`src/rtl/mdu_sequencer.sv`:
```
`default_nettype none
// ============================================================================
//  Module   : mdu_sequencer
//  Purpose  : Iterative multiply unit with HI/LO state for the EX stage.
//             Decodes mult/multu/mul/madd/msub and the HI/LO moves, runs a
//             shift-add multiply retiring STEPS multiplier bits per cycle,
//             and reports Busy/Done to the hazard unit.
//  Options  : define MDU_DIV_EN to add div/divu (restoring divider).
//  Revision : 1.0  initial release
// ============================================================================
module mdu_sequencer #(
    parameter int WIDTH = 32,
    parameter int STEPS = 1
) (
    input  logic             Clk,
    input  logic             Rst,
    input  logic             Start,
    input  logic             Flush,
    input  logic [3:0]       AluOp,
    input  logic [5:0]       Funct,
    input  logic [WIDTH-1:0] A,
    input  logic [WIDTH-1:0] B,
    output logic             Busy,
    output logic             Done,
    output logic [WIDTH-1:0] Hi,
    output logic [WIDTH-1:0] Lo,
    output logic [WIDTH-1:0] Result
);

    localparam int N  = WIDTH / STEPS;
    localparam int CW = (N > 1) ? $clog2(N) : 1;
    localparam int W2 = 2 * WIDTH;

    localparam logic [1:0] c_S_IDLE = 2'd0;
    localparam logic [1:0] c_S_RUN  = 2'd1;
    localparam logic [1:0] c_S_ACC  = 2'd2;
    localparam logic [1:0] c_S_DONE = 2'd3;

    localparam logic [3:0] c_OP_NONE  = 4'd0;
    localparam logic [3:0] c_OP_MULT  = 4'd1;
    localparam logic [3:0] c_OP_MULTU = 4'd2;
    localparam logic [3:0] c_OP_MUL   = 4'd3;
    localparam logic [3:0] c_OP_MADD  = 4'd4;
    localparam logic [3:0] c_OP_MSUB  = 4'd5;
    localparam logic [3:0] c_OP_MTHI  = 4'd6;
    localparam logic [3:0] c_OP_MTLO  = 4'd7;
    localparam logic [3:0] c_OP_MFHI  = 4'd8;
    localparam logic [3:0] c_OP_MFLO  = 4'd9;
    localparam logic [3:0] c_OP_DIV   = 4'd10;
    localparam logic [3:0] c_OP_DIVU  = 4'd11;

    logic [1:0]       r_state;
    logic [1:0]       w_state_nxt;
    logic [3:0]       r_op;
    logic [CW-1:0]    r_cnt;
    logic             r_neg;
    logic [W2-1:0]    r_mcand;
    logic [WIDTH-1:0] r_mplier;
    logic [W2-1:0]    r_prod;
    logic [WIDTH-1:0] r_hi;
    logic [WIDTH-1:0] r_lo;
    logic [WIDTH-1:0] r_res;

    logic [3:0]       w_dec_op;
    logic             w_dec_run;
    logic             w_dec_div;
    logic             w_dec_signed;
    logic             w_launch;
    logic             w_last;
    logic             w_a_neg;
    logic             w_b_neg;
    logic [WIDTH-1:0] w_a_mag;
    logic [WIDTH-1:0] w_b_mag;
    logic [W2-1:0]    w_prod_step;
    logic [W2-1:0]    w_prod_fin;
    logic             w_run_div;
    logic [W2-1:0]    w_mcand_nxt;
    logic [WIDTH-1:0] w_mplier_nxt;
    logic [WIDTH-1:0] w_div_hi;
    logic [WIDTH-1:0] w_div_lo;

    // Translate the controller's AluOp/Funct pair into an internal op code
    always_comb begin
        w_dec_op = c_OP_NONE;
        case (AluOp)
            4'b0000: begin
                case (Funct)
                    6'b011000: w_dec_op = c_OP_MULT;
                    6'b011001: w_dec_op = c_OP_MULTU;
                    6'b010001: w_dec_op = c_OP_MTHI;
                    6'b010011: w_dec_op = c_OP_MTLO;
                    6'b010000: w_dec_op = c_OP_MFHI;
                    6'b010010: w_dec_op = c_OP_MFLO;
`ifdef MDU_DIV_EN
                    6'b011010: w_dec_op = c_OP_DIV;
                    6'b011011: w_dec_op = c_OP_DIVU;
`endif
                    default:   w_dec_op = c_OP_NONE;
                endcase
            end
            4'b1100: begin
                case (Funct)
                    6'b000010: w_dec_op = c_OP_MUL;
                    6'b000000: w_dec_op = c_OP_MADD;
                    6'b000100: w_dec_op = c_OP_MSUB;
                    default:   w_dec_op = c_OP_NONE;
                endcase
            end
            4'b1001: w_dec_op = c_OP_MULTU;
            default: w_dec_op = c_OP_NONE;
        endcase
    end

    assign w_dec_div    = (w_dec_op == c_OP_DIV) || (w_dec_op == c_OP_DIVU);
    assign w_dec_run    = (w_dec_op == c_OP_MULT) || (w_dec_op == c_OP_MULTU) ||
                          (w_dec_op == c_OP_MUL)  || (w_dec_op == c_OP_MADD)  ||
                          (w_dec_op == c_OP_MSUB) || w_dec_div;
    assign w_dec_signed = (w_dec_op == c_OP_MULT) || (w_dec_op == c_OP_MUL)  ||
                          (w_dec_op == c_OP_MADD) || (w_dec_op == c_OP_MSUB) ||
                          (w_dec_op == c_OP_DIV);

    // Flush in IDLE suppresses a simultaneous Start
    assign w_launch = (r_state == c_S_IDLE) && Start && !Flush && (w_dec_op != c_OP_NONE);
    assign w_last   = (r_cnt == '0);

    // Work on magnitudes; the most-negative value maps to 2^(W-1), which fits unsigned
    assign w_a_neg = w_dec_signed && A[WIDTH-1];
    assign w_b_neg = w_dec_signed && B[WIDTH-1];
    assign w_a_mag = w_a_neg ? (-A) : A;
    assign w_b_mag = w_b_neg ? (-B) : B;

    // One shift-add step over STEPS multiplier bits, then sign correction
    always_comb begin
        w_prod_step = r_prod;
        for (int j = 0; j < STEPS; j++) begin
            if (r_mplier[j]) begin
                w_prod_step = w_prod_step + (r_mcand << j);
            end
        end
        w_prod_fin = r_neg ? (-w_prod_step) : w_prod_step;
    end

`ifdef MDU_DIV_EN
    logic [WIDTH:0]   r_rem;
    logic [WIDTH-1:0] r_a_raw;
    logic             r_divz;
    logic             r_rneg;
    logic [WIDTH:0]   w_rem;
    logic [WIDTH-1:0] w_quo;

    // Restoring division step: dividend bits shift out of r_mplier, quotient bits shift in
    always_comb begin
        w_rem = r_rem;
        w_quo = r_mplier;
        for (int j = 0; j < STEPS; j++) begin
            w_rem = {w_rem[WIDTH-1:0], w_quo[WIDTH-1]};
            w_quo = {w_quo[WIDTH-2:0], 1'b0};
            if (w_rem >= {1'b0, r_mcand[WIDTH-1:0]}) begin
                w_rem    = w_rem - {1'b0, r_mcand[WIDTH-1:0]};
                w_quo[0] = 1'b1;
            end
        end
    end

    // Divider-only state: remainder, raw dividend for the divide-by-zero case, signs
    always_ff @(posedge Clk or posedge Rst) begin
        if (Rst) begin
            r_rem   <= '0;
            r_a_raw <= '0;
            r_divz  <= 1'b0;
            r_rneg  <= 1'b0;
        end else if (w_launch) begin
            r_rem   <= '0;
            r_a_raw <= A;
            r_divz  <= (B == '0);
            r_rneg  <= w_a_neg;
        end else if ((r_state == c_S_RUN) && !Flush) begin
            r_rem   <= w_rem;
        end
    end

    assign w_run_div    = (r_op == c_OP_DIV) || (r_op == c_OP_DIVU);
    assign w_mcand_nxt  = w_run_div ? r_mcand : (r_mcand << STEPS);
    assign w_mplier_nxt = w_run_div ? w_quo : (r_mplier >> STEPS);
    // Quotient truncates toward zero; remainder follows the dividend's sign
    assign w_div_lo     = r_divz ? '1 : (r_neg ? (-w_quo) : w_quo);
    assign w_div_hi     = r_divz ? r_a_raw :
                          (r_rneg ? (-w_rem[WIDTH-1:0]) : w_rem[WIDTH-1:0]);
`else
    assign w_run_div    = 1'b0;
    assign w_mcand_nxt  = r_mcand << STEPS;
    assign w_mplier_nxt = r_mplier >> STEPS;
    assign w_div_lo     = '0;
    assign w_div_hi     = '0;
`endif

    // State register
    always_ff @(posedge Clk or posedge Rst) begin
        if (Rst) begin
            r_state <= c_S_IDLE;
        end else begin
            r_state <= w_state_nxt;
        end
    end

    // Next-state logic: moves finish in one cycle, multiplies run N cycles, madd/msub add ACC
    always_comb begin
        w_state_nxt = r_state;
        case (r_state)
            c_S_IDLE: begin
                if (w_launch) begin
                    w_state_nxt = w_dec_run ? c_S_RUN : c_S_DONE;
                end
            end
            c_S_RUN: begin
                if (Flush) begin
                    w_state_nxt = c_S_IDLE;
                end else if (w_last) begin
                    w_state_nxt = ((r_op == c_OP_MADD) || (r_op == c_OP_MSUB)) ? c_S_ACC : c_S_DONE;
                end
            end
            c_S_ACC:  w_state_nxt = Flush ? c_S_IDLE : c_S_DONE;
            c_S_DONE: w_state_nxt = c_S_IDLE;
            default:  w_state_nxt = c_S_IDLE;
        endcase
    end

    // Status outputs decoded from the current state
    always_comb begin
        Busy = (r_state != c_S_IDLE);
        Done = (r_state == c_S_DONE);
    end

    // Datapath: latch operands at launch, iterate in RUN, write back on entry to DONE
    always_ff @(posedge Clk or posedge Rst) begin
        if (Rst) begin
            r_op     <= c_OP_NONE;
            r_cnt    <= '0;
            r_neg    <= 1'b0;
            r_mcand  <= '0;
            r_mplier <= '0;
            r_prod   <= '0;
            r_hi     <= '0;
            r_lo     <= '0;
            r_res    <= '0;
        end else begin
            case (r_state)
                c_S_IDLE: begin
                    if (w_launch) begin
                        r_op     <= w_dec_op;
                        r_cnt    <= CW'(N - 1);
                        r_neg    <= w_a_neg ^ w_b_neg;
                        r_prod   <= '0;
                        r_mcand  <= {{WIDTH{1'b0}}, (w_dec_div ? w_b_mag : w_a_mag)};
                        r_mplier <= w_dec_div ? w_a_mag : w_b_mag;
                        case (w_dec_op)
                            c_OP_MTHI: r_hi  <= A;
                            c_OP_MTLO: r_lo  <= A;
                            c_OP_MFHI: r_res <= r_hi;
                            c_OP_MFLO: r_res <= r_lo;
                            default:   ;
                        endcase
                    end
                end
                c_S_RUN: begin
                    if (!Flush) begin
                        r_prod   <= w_prod_step;
                        r_mcand  <= w_mcand_nxt;
                        r_mplier <= w_mplier_nxt;
                        r_cnt    <= r_cnt - CW'(1);
                        if (w_last) begin
                            case (r_op)
                                c_OP_MULT, c_OP_MULTU: {r_hi, r_lo} <= w_prod_fin;
                                c_OP_MUL:              r_res <= w_prod_fin[WIDTH-1:0];
                                c_OP_MADD, c_OP_MSUB:  r_prod <= w_prod_fin;
                                c_OP_DIV, c_OP_DIVU: begin
                                    r_hi <= w_div_hi;
                                    r_lo <= w_div_lo;
                                end
                                default: ;
                            endcase
                        end
                    end
                end
                c_S_ACC: begin
                    if (!Flush) begin
                        {r_hi, r_lo} <= (r_op == c_OP_MADD) ? ({r_hi, r_lo} + r_prod)
                                                            : ({r_hi, r_lo} - r_prod);
                    end
                end
                default: ;
            endcase
        end
    end

    assign Hi     = r_hi;
    assign Lo     = r_lo;
    assign Result = r_res;

endmodule
`default_nettype wire

```
`config.mk`:
```
export PLATFORM = asap7
export DESIGN_NAME = mdu_sequencer
export DESIGN_NICKNAME = d
export VERILOG_FILES = /design/src/rtl/mdu_sequencer.sv
export SDC_FILE = /design/constraint.sdc
export NUM_CORES = 1
export LEC_CHECK = 0
export ABC_AREA = 1
export BUFFER_PORTS_ARGS = -buffer_cell BUFx2_ASAP7_75t_R
export CAP_MARGIN = 25
export CORE_MARGIN = 1.2
export CORE_UTILIZATION = 50
export CORNER = BC
export DETAILED_ROUTE_END_ITERATION = 16
export GPL_TIMING_DRIVEN = 0
export PLACE_DENSITY = 0.75
export SLEW_MARGIN = 20
export SYNTH_ARGS = -nofsm -noshare
export SYNTH_HDL_FRONTEND = slang
export SYNTH_SLANG_ARGS = --single-unit
```
`constraint.sdc`:
```
# times in ps, capacitances in fF
create_clock -name Clk -period 1040 [get_ports Clk]
set_input_delay 260 -clock Clk [delete_from_list [all_inputs] [get_ports Clk]]
set_output_delay 260 -clock Clk [all_outputs]
set_load 10 [all_outputs]
```
# Word-level counts from Yosys, hierarchy flattened
# Cells that the tools add are included.
totals:
  inputBits: 78
  elab_cells: 144
  output_inout_bits: 98
  regBits: 268
op_classes:
  reduce_logical: 34
  n_bitwise: 1
  eq_ne: 41
  addsub: 7
  muxes: 51
op_table:
  columns: ["cell", "count"]
  rows:
  - ["$mux 32", 20]
  - ["$mux 64", 9]
  - ["$pmux 32 s2", 5]
  - ["$pmux 64 s2", 2]
  - ["$pmux 32 s3", 2]
  - ["$add 64x64->64", 2]
  - ["$neg 32->32", 2]
  - ["$neg 64->64", 1]
  - ["$sub 64x64->64", 1]
  - ["$eq 6x5->1 const B", 6]
  - ["$eq 4x4->1 const B", 8]
  - ["$eq 4x3->1 const B", 6]
  - ["$pmux 4 s6", 1]
  - ["$eq 4x2->1 const B", 4]
  - ["$reduce_and 7->1", 2]
  - ["$pmux 4 s3", 1]
  - ["$logic_or 1x1->1", 11]
  - ["$mux 2", 5]
  - ["$mux 5", 2]
  - ["$pmux 5 s2", 1]
  - ["$pmux 3 s3", 1]
  - ["$eq 4x1->1 const B", 2]
  - ["$ne 2x2->1 const B", 4]
  - ["$pmux 2 s4", 1]
  - ["other kinds (23)", 35]

# Depth between registers and ports, before layout
# Gate-level depths: netlist of the first run.
depth:
  ltp_word: 13
  mapped_depth: 24
  ltp_nobuf: 23

# Worst setup path after synthesis of the first run
# OpenSTA, ideal clock, no wires.
synth_path:
  path_type: "input to register"
  start: "in AluOp[1]"
  end: "reg r_res[10] (netlist: Result[10])"
  required_time_ps: 1025.2
  setup_time_ps: 14.8
  path_buffers: 2
  slack_ps: 468.2
  t_arrival_ps: 557.1
  stages: 16
  cell_sequence: "INVx1 > NAND2x1 > OR5x1 > INVx1 > AND3x1 > NOR2x1 > INVx1 > AO21x1 > OR5x1 > NAND2x1 > NAND2x1 > NAND2x1 > INVx1 > BUFx2 > BUFx2 > OA21x2"
synth_between:
  elab_chain_cells: 6
  word_cells_on_any_way: 14
  cone_classes: "6 x eq/ne; 4 x mux; 4 x reduce/logical"
synth_lines:
  columns: ["item", "line", "source"]
  rows:
  - ["start, declared", "19", "input logic [3:0] AluOp,"]
  - ["$eq 4x4->1 / $logic_not 4->1 (equally long branches)", "85", "case (AluOp)"]
  - ["$pmux 4 s3 *", "85", null]
  - ["$eq 4x4->1 / $reduce_bool 4->1 (equally long branches)", "256, 123", null]
  - ["$pmux 32 s2 / $logic_and 1x1->1 (equally long branches)", "256, 123", null]
  - ["$mux 32 / $ne 2x2->1 (equally long branches)", null, null]
  - ["$pmux 32 s2 / $reduce_and 6->1 (equally long branches)", null, null]
  - ["end signal, assigned", "259", "c_OP_MFHI: r_res <= r_hi;"]
  - ["end signal, assigned", "260", "c_OP_MFLO: r_res <= r_lo;"]
  - ["end signal, assigned", "274", "c_OP_MUL: r_res <= w_prod_fin[WIDTH-1:0];"]
  - ["end, declared", "62", "logic [WIDTH-1:0] r_res;"]
# Every way passes the cells marked *; elsewhere a longest branch is shown, timed or not. The select of a mux whose other input is x is not followed.
# A chain may end at the register's enable or synchronous reset.

# Worst setup path in the final report of the first run
layout_path:
  start: "in AluOp[1]"
  end: "reg r_res[12] (netlist: Result[12])"
# The elaborated chain is that of the path after synthesis.

==> results of run 1 <==
==> placed cells by master, fill, tap and decap left out, types with 81 or more instances in the layout <==
cell type    instances
NAND2x1            779
INVx1              745
NOR2x1             706
AOI21x1            452
OAI21x1            411
BUFx2              339
AO21x1             290
XOR2x2             281
DFFASRHQNx1        268
TIEHIx1            268
AND2x2             161
OA21x2              99
NAND3x1             81
==> logic make-up (layout without fill, tap and decap cells) <==
| group | after synthesis | count (layout) | synth area share (%) |
|---|---|---|---|
| AO/OA/AOI/OAI | 1470 | 1470 | 29.4 |
| XOR/XNOR | 334 | 334 | 9.58 |
| adder cells (fa/ha/maj) | 36 | 36 | 0.869 |
| buffers and inverters | 978 | 1190 | 9.18 |
| flip-flops | 268 | 268 | 18.1 |
| other | 1 | 268 | 0.00781 |
| AND/OR/NAND/NOR | 1960 | 1960 | 32.8 |
==> area by class of cell <==
type                    count  area share, %
well taps                 308           1.49
multi-input cells        3800           67.5
inverters                 759           5.54
clock buffers              28           1.15
clock inverters             2         0.0290
tie cells                 268           1.94
flip-flops and latches    268           16.8
repair buffers            182           2.49
plain buffers             219           3.00
==> layer usage <==
metal | up-vias | track usage, % | share of wire [%]
M1 | 16885 | - | -
M2 | 25533 | 33.9 | 30
M3 | 3872 | 34.1 | 49
M4 | 489 | 7.68 | 18
M5 | 58 | 2.87 | 3.2
M6 | 2 | 0.125 | 0.38
M7 | - | 0.0911 | 0.062
==> power breakdown <==
| group | total [W] | internal, W | switching (W) |
|---|---|---|---|
| logic | 0.00520 | 0.00183 | 0.00337 |
| registers | 0.000733 | 0.000587 | 0.000146 |
| clock network | 0.000342 | 0.000185 | 0.000157 |
==> worst paths after layout <==
check,to,startpoint
max,Result[12]$_DFFE_PP0P_,AluOp[1]
min,Result[4]$_DFFE_PP0P_,Result[4]$_DFFE_PP0P_
max reg2reg,Hi[8]$_DFFE_PP0P_,r_prod[1]$_DFFE_PP0P_
min reg2reg,Result[4]$_DFFE_PP0P_,Result[4]$_DFFE_PP0P_
max in group asynchronous,Hi[23]$_DFFE_PP0P_,Rst
min in group asynchronous,r_cnt[0]$_DFFE_PP0P_,Rst
==> through the flow <==
stage	instance area [µm²]	utilization (%)	setup WS, ps
6_report	603	54.3	437
3_3_place_gp	594	53.5	32.3
3_5_place_dp	596	53.7	387
4_1_cts	603	54.3	457
2_1_floorplan	572	-	269
5_1_grt	603	54.3	436
==> registers in the layout, indices dropped and copies added, names as in the netlist <==
| register | flops |
|---|---|
| r_op | 4 |
| r_mcand | 64 |
| Hi | 32 |
| r_neg | 1 |
| r_prod | 64 |
| r_mplier | 32 |
| Lo | 32 |
| r_cnt | 5 |
| r_state | 2 |
| Result | 32 |
==> critical path, cell delays in order <==
cell,delay (ps)
BUFx2,11
INVx1,10
NAND2x1,7
OR5x1,33
INVx1,14
AND3x1,26
NOR2x1,11
INVx1,10
AO21x1,16
OR5x1,21
NAND2x1,20
NAND2x1,42
NAND2x1,36
INVx1,28
BUFx2,34
BUFx2,39
OA21x2,24
==> summary.txt, run 1 <==
Status
  • Status: complete, no violations

Placed design
  • Detailed placement HPWL: 15600 µm
  • Placed cell count: 5804
  • GP Congestion: 0.692
  • Quantity of I/O buffers inserted on ports: 175

Layout
  • Fill cell count: roughly 6100
  • Diode count: 0
  • Area taken by multi-input logic gates: 407 µm²
  • Layout Nets: 5596
  • Share of post-route cells with drive strength above 1: a little over a fifth
  • Total area of sequential cells: around 100 µm²
  • Number of standard cells in the layout, taps in and fillers out: between 5000 and 6000
  • Area growth from synthesis to layout: 7.64%

Min path
  • Hold-critical path depth: 1
  • Path type of the worst min-delay path: register to register

Yosys
  • Leading cell types by count after synthesis: NAND2x1, INVx1, NOR2x1
  • Number of standard cells after synthesis: 5047
  • Library cell with the highest instance count after synthesis: NAND2x1
  • Fraction of synthesis flops using an asynchronous set or reset pin: 100%
  • Part of the Yosys area used for sequential elements: 18.1%
  • Mean cell area of the mapped netlist: ~0.11 µm²
  • Biggest area contributors in the synthesized netlist: DFFASRHQNx1, NAND2x1, NOR2x1
  • Number of unique standard cell types used by synthesis: 44
  • Number of synthesis warnings: 1
  • Post-synth design cell area: about 560 µm²
  • Post-synthesis register bit count: ~270
  • Share of the synthesized area in the top cell type: 18.1%
  • Predominant post-synthesis flop cell: DFFASRHQNx1
  • Post-synthesis cell type with the largest combined area: DFFASRHQNx1

STA
  • RSZ-0062 raised after global routing: no
  • Max-slew headroom at the worst pin: 60.9%
  • Final Hold Vio Count: 0
  • Setup TNS Final: 0 ps
  • Count of pins over their slew limit: 0
  • Tmin final: between 600 and 700 ps
  • Number of failing setup endpoints in the final timing report: 0
  • Period utilization: 57.9%
  • Final setup skew: 10.2 ps
  • Maximum operating frequency: 1.66 GHz
  • Slew of the pin with the lowest slew margin: 125 ps
  • Final hold slack: about 38 ps

Routing
  • Via/cell ratio: approximately 8
  • DR WL/cell: 3.05 µm
  • Wire length on M2: 5260 µm
  • Via count of the routed design: 46839
  • Number of nets still failing antenna checks after routing: 0
  • Routed wire length: 17800 µm
  • Routed length on M4: 3170 µm
  • DR DRC count: 0
  • DRC violation total after the first TritonRoute iteration: 913
  • Detailed-routed wire length on M3: around 8700 µm
  • Number of detailed-routing iterations run before antenna repair: 5

Worst setup path
  • CP endpoint kind: register
  • Endpoint arrival time on the critical path: roughly 660 ps
  • CP required: between 1000 and 1500 ps
  • Logic depth of the worst register-to-register path: 21
  • Critical path start-end classification: input port to register
  • Critical Path Start Type: input port
  • Maximum net fanout on the critical path: 10
  • Slack of the worst reg-to-reg path: between 500 and 600 ps

Die
  • Effective utilization at floorplan: around 50%
  • Floorplan die width: between 30 and 40 µm
  • Io pins: 176
  • Y dimension of the die: 35.9 µm
  • Core region area: 1110 µm²
  • Overall die area: about 1300 µm²
  • Floorplan row count: around 120

Power
  • Total power: 0.00627 W
  • Peak supply drop: roughly 5.3 mV
  • Lkg Pwr: ~360 nW
  • Cell area power density: about 10000 nW/µm²

Global routing
  • Global-route wire length before repair: 25000 µm
  • GRT Residual Overflow: 0
  • Number of global-route vias before repair: 40501
  • Pin count of the biggest net entering global routing: 45
  • Total GRT Usage: 16.2%

Clock network
  • CTS Root Buffer Type: BUFx8
  • Number of buffers added by the clock tree synthesis step: 18
  • Post-CTS Setup Bufs: 0
  • PostCTS Resize Cnt: 0
  • Clk sinks: 268
  • Clock-pin slew on the worst setup and hold paths: 16 ps
  • CTS tree: done
  • Maximum level of the CTS H-tree: 1
  • Max Root-Sink Buffers: 3
  • Clock latency at the later pin of the worst-skew pair: 74 ps
  • Hold bufs inserted after CTS: 0

Job
  • Max cap viols: 0
Note: power is estimated with default switching activity, not from simulation.
==> run 2: changes to the inputs <==
- clock period: 1040 -> 620 ps (I/O delays scaled with it)
==> run 2 against run 1 <==
  * Utilization about the same
  * Routed wire length increased by 0.30%
  * Sequential power is 68% higher
  * Clock power rose by 69%
  * Worst hold slack improved by 0.12 ps
  * Power grew 68%
  * Via count barely moved
  * Cell count hardly changed
  * First-iteration DRC count increased by 5.5%
  * Largest cell class unchanged
  * Largest power group unchanged
  * Highest routed layer is now M6
==> summary.txt, run 2 (synthesis results as in run 1) <==
Worst setup path
  • Worst setup path start: r_prod[1]$_DFFE_PP0P_
  • CP required: 673 ps (-422 ps)
  • Most frequent CP cell: NAND2x1
  • Crit-path max cell delay: 42 ps (about the same)
  • Slack of the worst reg-to-reg path: 99 ps (-421 ps)
  • Terminus of the critical flop-to-flop path: Hi[8]$_DFFE_PP0P_
  • Critical path start-end classification: register to register
  • Critical Path Start Type: register
  • Maximum net fanout on the critical path: 7 (-3)
  • Slowest cell on crit path: DFFASRHQNx1
  • Crit path capture: Hi[8]$_DFFE_PP0P_
  • FF-to-FF Start: r_prod[1]$_DFFE_PP0P_
  • Logic depth of the worst register-to-register path: 21 (unchanged)
  • Endpoint arrival time on the critical path: 574 ps (-83 ps)
  • CP endpoint kind: register
  • Crit path cell chain: BUFx4f > INVx1 > FAx1 > INVx1 > NAND2x1 > OAI21x1 > NAND2x1 > AOI21x1 > OAI21x1 > XOR2x2 > OAI21x1 > INVx1 > NAND2x1 > NOR2x1 > NAND2x1 > OAI21x1 > NAND2x1 > XOR2x2 > NAND2x1 > AND3x1 > AOI21x1

Power
  • Cell area power density: 17500 nW/µm² (+68%)
  • Proportion of power drawn by combinational gates: 82.8% (about the same)
  • Peak supply drop: 9.29 mV (+75%)
  • Switching power as a share of total power: 58.8% (+0.20 points)
  • Clk pwr share: 5.5% (about the same)
  • Internal power component: 0.00434 W (+67%)
  • Sequential Power Share: 11.7% (about the same)
  • Total net switching power: 0.00619 W (+68%)
  • Lkg Pwr: 361 nW (-0.25%)

Global routing
  • Pin count of the biggest net entering global routing: 64 (+42%)
  • Total GRT Usage: 16.3% (+0.066 points)
  • Number of global-route vias before repair: 40730 (+0.57%)
  • Global-route wire length before repair: 25100 µm (+0.51%)
  • GRT Residual Overflow: 0 (unchanged)

Clock network
  • Post-CTS Setup Bufs: 0 (unchanged)
  • Max Root-Sink Buffers: 3 (unchanged)
  • Maximum level of the CTS H-tree: 1 (unchanged)
  • PostCTS Resize Cnt: 0 (unchanged)
  • CTS Root Buffer Type: BUFx8
  • Number of buffers added by the clock tree synthesis step: 18 (unchanged)
  • CTS tree: done
  • Clock latency at the later pin of the worst-skew pair: 76 ps (+3 ps)
  • Clock-pin slew on the worst setup and hold paths: 14 ps (-2 ps)
  • Hold bufs inserted after CTS: 0 (unchanged)
  • Clk sinks: 268 (unchanged)

Routing
  • Number of detailed-routing iterations run before antenna repair: 4 (-1)
  • Via/cell ratio: 8.03 (about the same)
  • Routed length on M4: 3230 µm (+2.1%)
  • DR WL/cell: 3.06 µm (+0.33%)
  • Routed wire length: 17900 µm (+0.30%)
  • Wire length on M2: 5220 µm (-0.80%)
  • Number of nets still failing antenna checks after routing: 0 (unchanged)
  • Max Used Layer: M6
  • DRC violation total after the first TritonRoute iteration: 963 (+5.5%)
  • Via count of the routed design: 46852 (+0.028%)
  • Detailed-routed wire length on M3: 8740 µm (about the same)
  • DR DRC count: 0 (unchanged)

Layout
  • Number of standard cells in the layout, taps in and fillers out: 5832 (-0.034%)
  • Total area of sequential cells: 102 µm² (unchanged)
  • Leading cell types in the layout, fill and taps excluded: NAND2x1, INVx1, NOR2x1, AOI21x1, OAI21x1
  • Area growth from synthesis to layout: 7.54% (about the same)
  • Share of post-route cells with drive strength above 1: 21.6% (-0.028 points)
  • Post-Route Utilization: 54.3% (about the same)
  • Cell area after layout: 603 µm² (about the same)
  • Leading cell type in the layout, fill and taps excluded: NAND2x1
  • Area taken by multi-input logic gates: 407 µm² (unchanged)
  • Layout Nets: 5593 (-0.054%)
  • Fill cell count: 6111 (-0.59%)
  • Top flop regs: r_mcand: 64 flops, r_prod: 64 flops
  • Diode count: 0 (unchanged)

Status
  • Status: complete, no violations

Die
  • Floorplan die width: 35.9 µm (unchanged)
  • Effective utilization at floorplan: 50.5% (unchanged)
  • Y dimension of the die: 35.9 µm (unchanged)
  • Floorplan row count: 123 (unchanged)
  • Overall die area: 1290 µm² (unchanged)
  • Io pins: 176 (unchanged)
  • Core region area: 1110 µm² (unchanged)

Min path
  • Path type of the worst min-delay path: register to register

Placed design
  • GP Congestion: 0.694 (+0.35%)
  • Post-placement cell area: 595 µm² (-0.15%)
  • Detailed placement HPWL: 15500 µm (-0.17%)
  • Quantity of I/O buffers inserted on ports: 175 (unchanged)
  • Placed cell count: 5801 (-0.052%)

Job
  • Max cap viols: 0 (unchanged)

STA
  • Setup TNS Final: 0 ps (unchanged)
  • Period utilization: 84.1%
  • Final setup skew: 12.1 ps (+1.97 ps)
  • Slew of the pin with the lowest slew margin: 247 ps (+122 ps)
  • Final hold slack: 37.9 ps (+0.122 ps)
  • Count of pins over their slew limit: 0 (unchanged)
  • Tmin final: 521 ps
  • Number of failing setup endpoints in the final timing report: 0 (unchanged)
  • Maximum operating frequency: 1.92 GHz
  • Final Hold Vio Count: 0 (unchanged)
  • RSZ-0062 raised after global routing: no
  • Max-slew headroom at the worst pin: 22.9% (-38 points)
==> run 2: per-layer routing <==
metal	up-vias	track usage [%]
M2	25557	33.3
M6	0	0.121
M1	16881	-
M4	500	8.51
M7	-	0
M3	3878	34.1
M5	36	3.24
==> run 2: how the worst min path moves through the flow <==
stage                                  start                        to  slack (ps)  cells after the start
floorplan           r_mplier[25]$_DFFE_PP0P_  r_mplier[25]$_DFFE_PP0P_          37                      1
global placement    r_mplier[20]$_DFFE_PP0P_  r_mplier[20]$_DFFE_PP0P_          38                      1
detailed placement  r_mplier[27]$_DFFE_PP0P_  r_mplier[27]$_DFFE_PP0P_          38                      1
CTS                 r_mplier[27]$_DFFE_PP0P_  r_mplier[27]$_DFFE_PP0P_          38                      1
global route        r_mplier[19]$_DFFE_PP0P_  r_mplier[19]$_DFFE_PP0P_          39                      1
finish              r_mplier[27]$_DFFE_PP0P_  r_mplier[27]$_DFFE_PP0P_          38                      1
==> run 2: power by group through the flow <==
stage	registers [W]	clock network, W	logic [W]
2_1_floorplan	0.00120	0	0.00736
3_3_place_gp	0.00124	0	0.00851
6_report	0.00123	0.000579	0.00872
3_5_place_dp	0.00124	0	0.00857
4_1_cts	0.00123	0.000577	0.00859
5_1_grt	0.00124	0.000597	0.00893
==> run 2: critical path, delay by kind of cell, from the launching register on <==
family	cells	cell delay, ps
and+or+nand+nor	8	142
AOI/OAI and AO/OA	6	116
buffers and inverters	4	87
xor gates and xnor gates	2	67
DFF	1	42
adders and majority gates	1	35
==> run 2: cell type report <==
| type | count | area share, % |
|---|---|---|
| buffer | 219 | 3.00 |
| clock buffer | 24 | 1.05 |
| clock inverter | 7 | 0.196 |
| inverter | 759 | 5.55 |
| multi-input combinational | 3800 | 67.6 |
| sequential | 268 | 16.9 |
| tap | 308 | 1.49 |
| tie | 268 | 1.95 |
| timing repair buffer | 179 | 2.33 |
==> run 2: stage by stage <==
step | power, W | setup WS (ps)
2_1_floorplan | 0.00857 | 153
3_3_place_gp | 0.00976 | 72.8
3_5_place_dp | 0.00981 | 71.8
4_1_cts | 0.0104 | 111
5_1_grt | 0.0108 | 88.7
6_report | 0.0105 | 98.8
==> run 3: changes to the inputs <==
- clock period: 620 -> 524 ps (I/O delays scaled with it)
==> run 3 against run 2 <==
  * Via count about the same
  * Utilization barely moved
  * Routed wire length is essentially flat
  * Clock skew increased by 0.20 ps
  * Critical endpoint unchanged
==> summary.txt, run 3 (synthesis results as in run 1) <==
Status
  • Status: complete, no violations

STA
  • Number of failing setup endpoints in the final timing report: 0 (unchanged)
  • Period utilization: 96.6% (+13 points)
  • RSZ-0062 raised after global routing: no
  • Count of pins over their slew limit: 0 (unchanged)
  • Final setup skew: 12.3 ps (+0.205 ps)
  • Tmin final: 506 ps (-14.8 ps)
  • Final hold slack: 37.9 ps (-0.00210 ps)
  • Slew of the pin with the lowest slew margin: 221 ps (-26.0 ps)
  • Max-slew headroom at the worst pin: 31.1% (+8.1 points)
  • Maximum operating frequency: 1.97 GHz (+2.9%)
  • Final Hold Vio Count: 0 (unchanged)

Worst setup path
  • Critical path buffers and inverters: 4 (unchanged)
  • Crit path cell chain: BUFx4f > INVx1 > FAx1 > INVx2 > NAND2x1 > OAI21x1 > NAND2x1 > AOI21x1 > OAI21x1 > XOR2x2 > OAI21x1 > INVx1 > NAND2x1 > NOR2x1 > NAND2x1 > OAI21x1 > NAND2x1 > XOR2x2 > NAND2x1 > AND3x1 > AOI21x1
  • Crit-path max cell delay: 42 ps (about the same)
  • CP endpoint kind: register
  • Worst setup path start: r_prod[1]$_DFFE_PP0P_
  • Endpoint arrival time on the critical path: 559 ps (-15 ps)
  • Terminus of the critical flop-to-flop path: Hi[8]$_DFFE_PP0P_
  • Critical path start-end classification: register to register
  • FF-to-FF Start: r_prod[1]$_DFFE_PP0P_
  • Critical Path Start Type: register
  • Slowest cell on crit path: DFFASRHQNx1
  • Crit path capture: Hi[8]$_DFFE_PP0P_
  • Slack of the worst reg-to-reg path: 18 ps (-81 ps)
  • Logic depth of the worst register-to-register path: 21 (unchanged)
  • Maximum net fanout on the critical path: 7 (unchanged)
  • Number of cells on the critical path: 21 (unchanged)
  • Most frequent CP cell: NAND2x1
  • CP required: 577 ps (-96 ps)
  • Crit path max-delay family: simple AND/OR/NAND/NOR gates

Job
  • Max cap viols: 0 (unchanged)

Min path
  • Path type of the worst min-delay path: register to register
  • Hold Startpoint: r_mplier[27]$_DFFE_PP0P_

Layout
  • Number of standard cells in the layout, taps in and fillers out: 5832 (unchanged)
  • Leading cell type in the layout, fill and taps excluded: NAND2x1
  • Layout Nets: 5593 (unchanged)
  • Leading cell types in the layout, fill and taps excluded: NAND2x1, INVx1, NOR2x1, AOI21x1, OAI21x1
  • Top flop regs: r_mcand: 64 flops, r_prod: 64 flops
  • Diode count: 0 (unchanged)
  • Share of post-route cells with drive strength above 1: 21.6% (about the same)
  • Area growth from synthesis to layout: 7.54% (about the same)

Die
  • Effective utilization at floorplan: 50.5% (unchanged)
  • Overall die area: 1290 µm² (unchanged)
  • Floorplan die width: 35.9 µm (unchanged)
  • Floorplan row count: 123 (unchanged)
  • Y dimension of the die: 35.9 µm (unchanged)
  • Core region area: 1110 µm² (unchanged)
  • Io pins: 176 (unchanged)

Clock network
  • CTS tree: done
  • Number of buffers added by the clock tree synthesis step: 18 (unchanged)
  • Max Root-Sink Buffers: 3 (unchanged)
  • Clk sinks: 268 (unchanged)
  • Clock-pin slew on the worst setup and hold paths: 14 ps (about the same)
  • Maximum level of the CTS H-tree: 1 (unchanged)
  • Post-CTS Setup Bufs: 0 (unchanged)
  • Clock latency at the later pin of the worst-skew pair: 77 ps (about the same)
  • CTS Root Buffer Type: BUFx8

Routing
  • DRC violation total after the first TritonRoute iteration: 922 (-4.3%)
  • DR WL/cell: 3.06 µm (about the same)
  • Routed wire length: 17900 µm (about the same)
  • Number of nets still failing antenna checks after routing: 0 (unchanged)
  • Via/cell ratio: 8.03 (about the same)
  • DR DRC count: 0 (unchanged)
  • Detailed-routed wire length on M3: 8740 µm (about the same)
  • Routed length on M4: 3260 µm (+0.84%)
  • Via count of the routed design: 46830 (-0.047%)
  • Wire length on M2: 5190 µm (-0.54%)
  • Number of detailed-routing iterations run before antenna repair: 4 (unchanged)

Power
  • Cell area power density: 20700 nW/µm² (+18%)
  • Peak supply drop: 11.0 mV (+18%)
  • Lkg Pwr: 361 nW (about the same)

Global routing
  • Total GRT Usage: 16.3% (unchanged)
  • Global-route wire length before repair: 25100 µm (unchanged)
  • Number of global-route vias before repair: 40730 (unchanged)
  • GRT Residual Overflow: 0 (unchanged)
  • Pin count of the biggest net entering global routing: 64 (unchanged)

Placed design
  • Placed cell count: 5801 (unchanged)
  • Quantity of I/O buffers inserted on ports: 175 (unchanged)
  • GP Congestion: 0.694 (unchanged)
  • Detailed placement HPWL: 15500 µm (unchanged)
==> run 3: changes by cell type in the layout (fill, tap and decap cells not counted) <==
| cell | before | now |
|---|---|---|
| INVx1 | 745 | 744 |
| INVx2 | 13 | 14 |
==> run 3: area by class of cell <==
class,instances,area (µm²)
tie cells,268,11.7
multi-input cells,3800,407
inverters,759,33.5
well taps,308,8.98
repair buffers,179,14.0
clock inverters,7,1.18
clock buffers,24,6.30
fillers,6112,508
flip-flops and latches,268,102
plain buffers,219,18.1
==> run 3: worst register-to-register path: cells and delay by family (launching register included) <==
| kind | cells | stage delay [ps] |
|---|---|---|
| AND/OR/NAND/NOR | 8 | 143 |
| AO/OA/AOI/OAI | 6 | 118 |
| buffers and inverters | 4 | 78 |
| XOR/XNOR | 2 | 68 |
| flip-flops | 1 | 42 |
| adder cells (fa/ha/maj) | 1 | 38 |
==> run 3: worst min-delay path by stage <==
stage	end	slack (ps)	cells after the start
CTS	r_mplier[27]$_DFFE_PP0P_	38	1
detailed placement	r_mplier[27]$_DFFE_PP0P_	38	1
floorplan	r_mplier[25]$_DFFE_PP0P_	37	1
finish	r_mplier[27]$_DFFE_PP0P_	38	1
global placement	r_mplier[20]$_DFFE_PP0P_	38	1
global route	r_mplier[19]$_DFFE_PP0P_	39	1
==> run 3: where the power goes <==
group,switching (W),internal (W),leakage (nW),total [W]
Combinational,0.00670,0.00362,324,0.0103
Clock,0.000335,0.000349,6.91,0.000685
Sequential,0.000290,0.00117,30.1,0.00146
==> run 3: routing by layer <==
layer	vias up	part of all wire, %	track usage, %
M1	16880	-	-
M2	25526	29	33.3
M3	3888	49	34.1
M4	490	18	8.51
M5	46	3.5	3.24
M6	0	0.25	0.121
M7	-	0	0
==> run 3: timing repair <==
action	4_1_cts	5_1_grt
endpoints found under the setup margin	0	6
resized for setup	0	1
hold buffers	0	0
==> run 3: per-stage QoR <==
stage	TNS [ps]	util, %	setup slack, ps	area (µm²)	total power (W)
2_1_floorplan	0	-	81.2	572	0.0101
3_3_place_gp	0	53.5	0.813	594	0.0115
3_5_place_dp	-0.151	53.6	-0.151	595	0.0116
4_1_cts	0	54.3	14.8	603	0.0123
5_1_grt	0	54.3	5.83	603	0.0127
6_report	0	54.3	17.6	603	0.0125
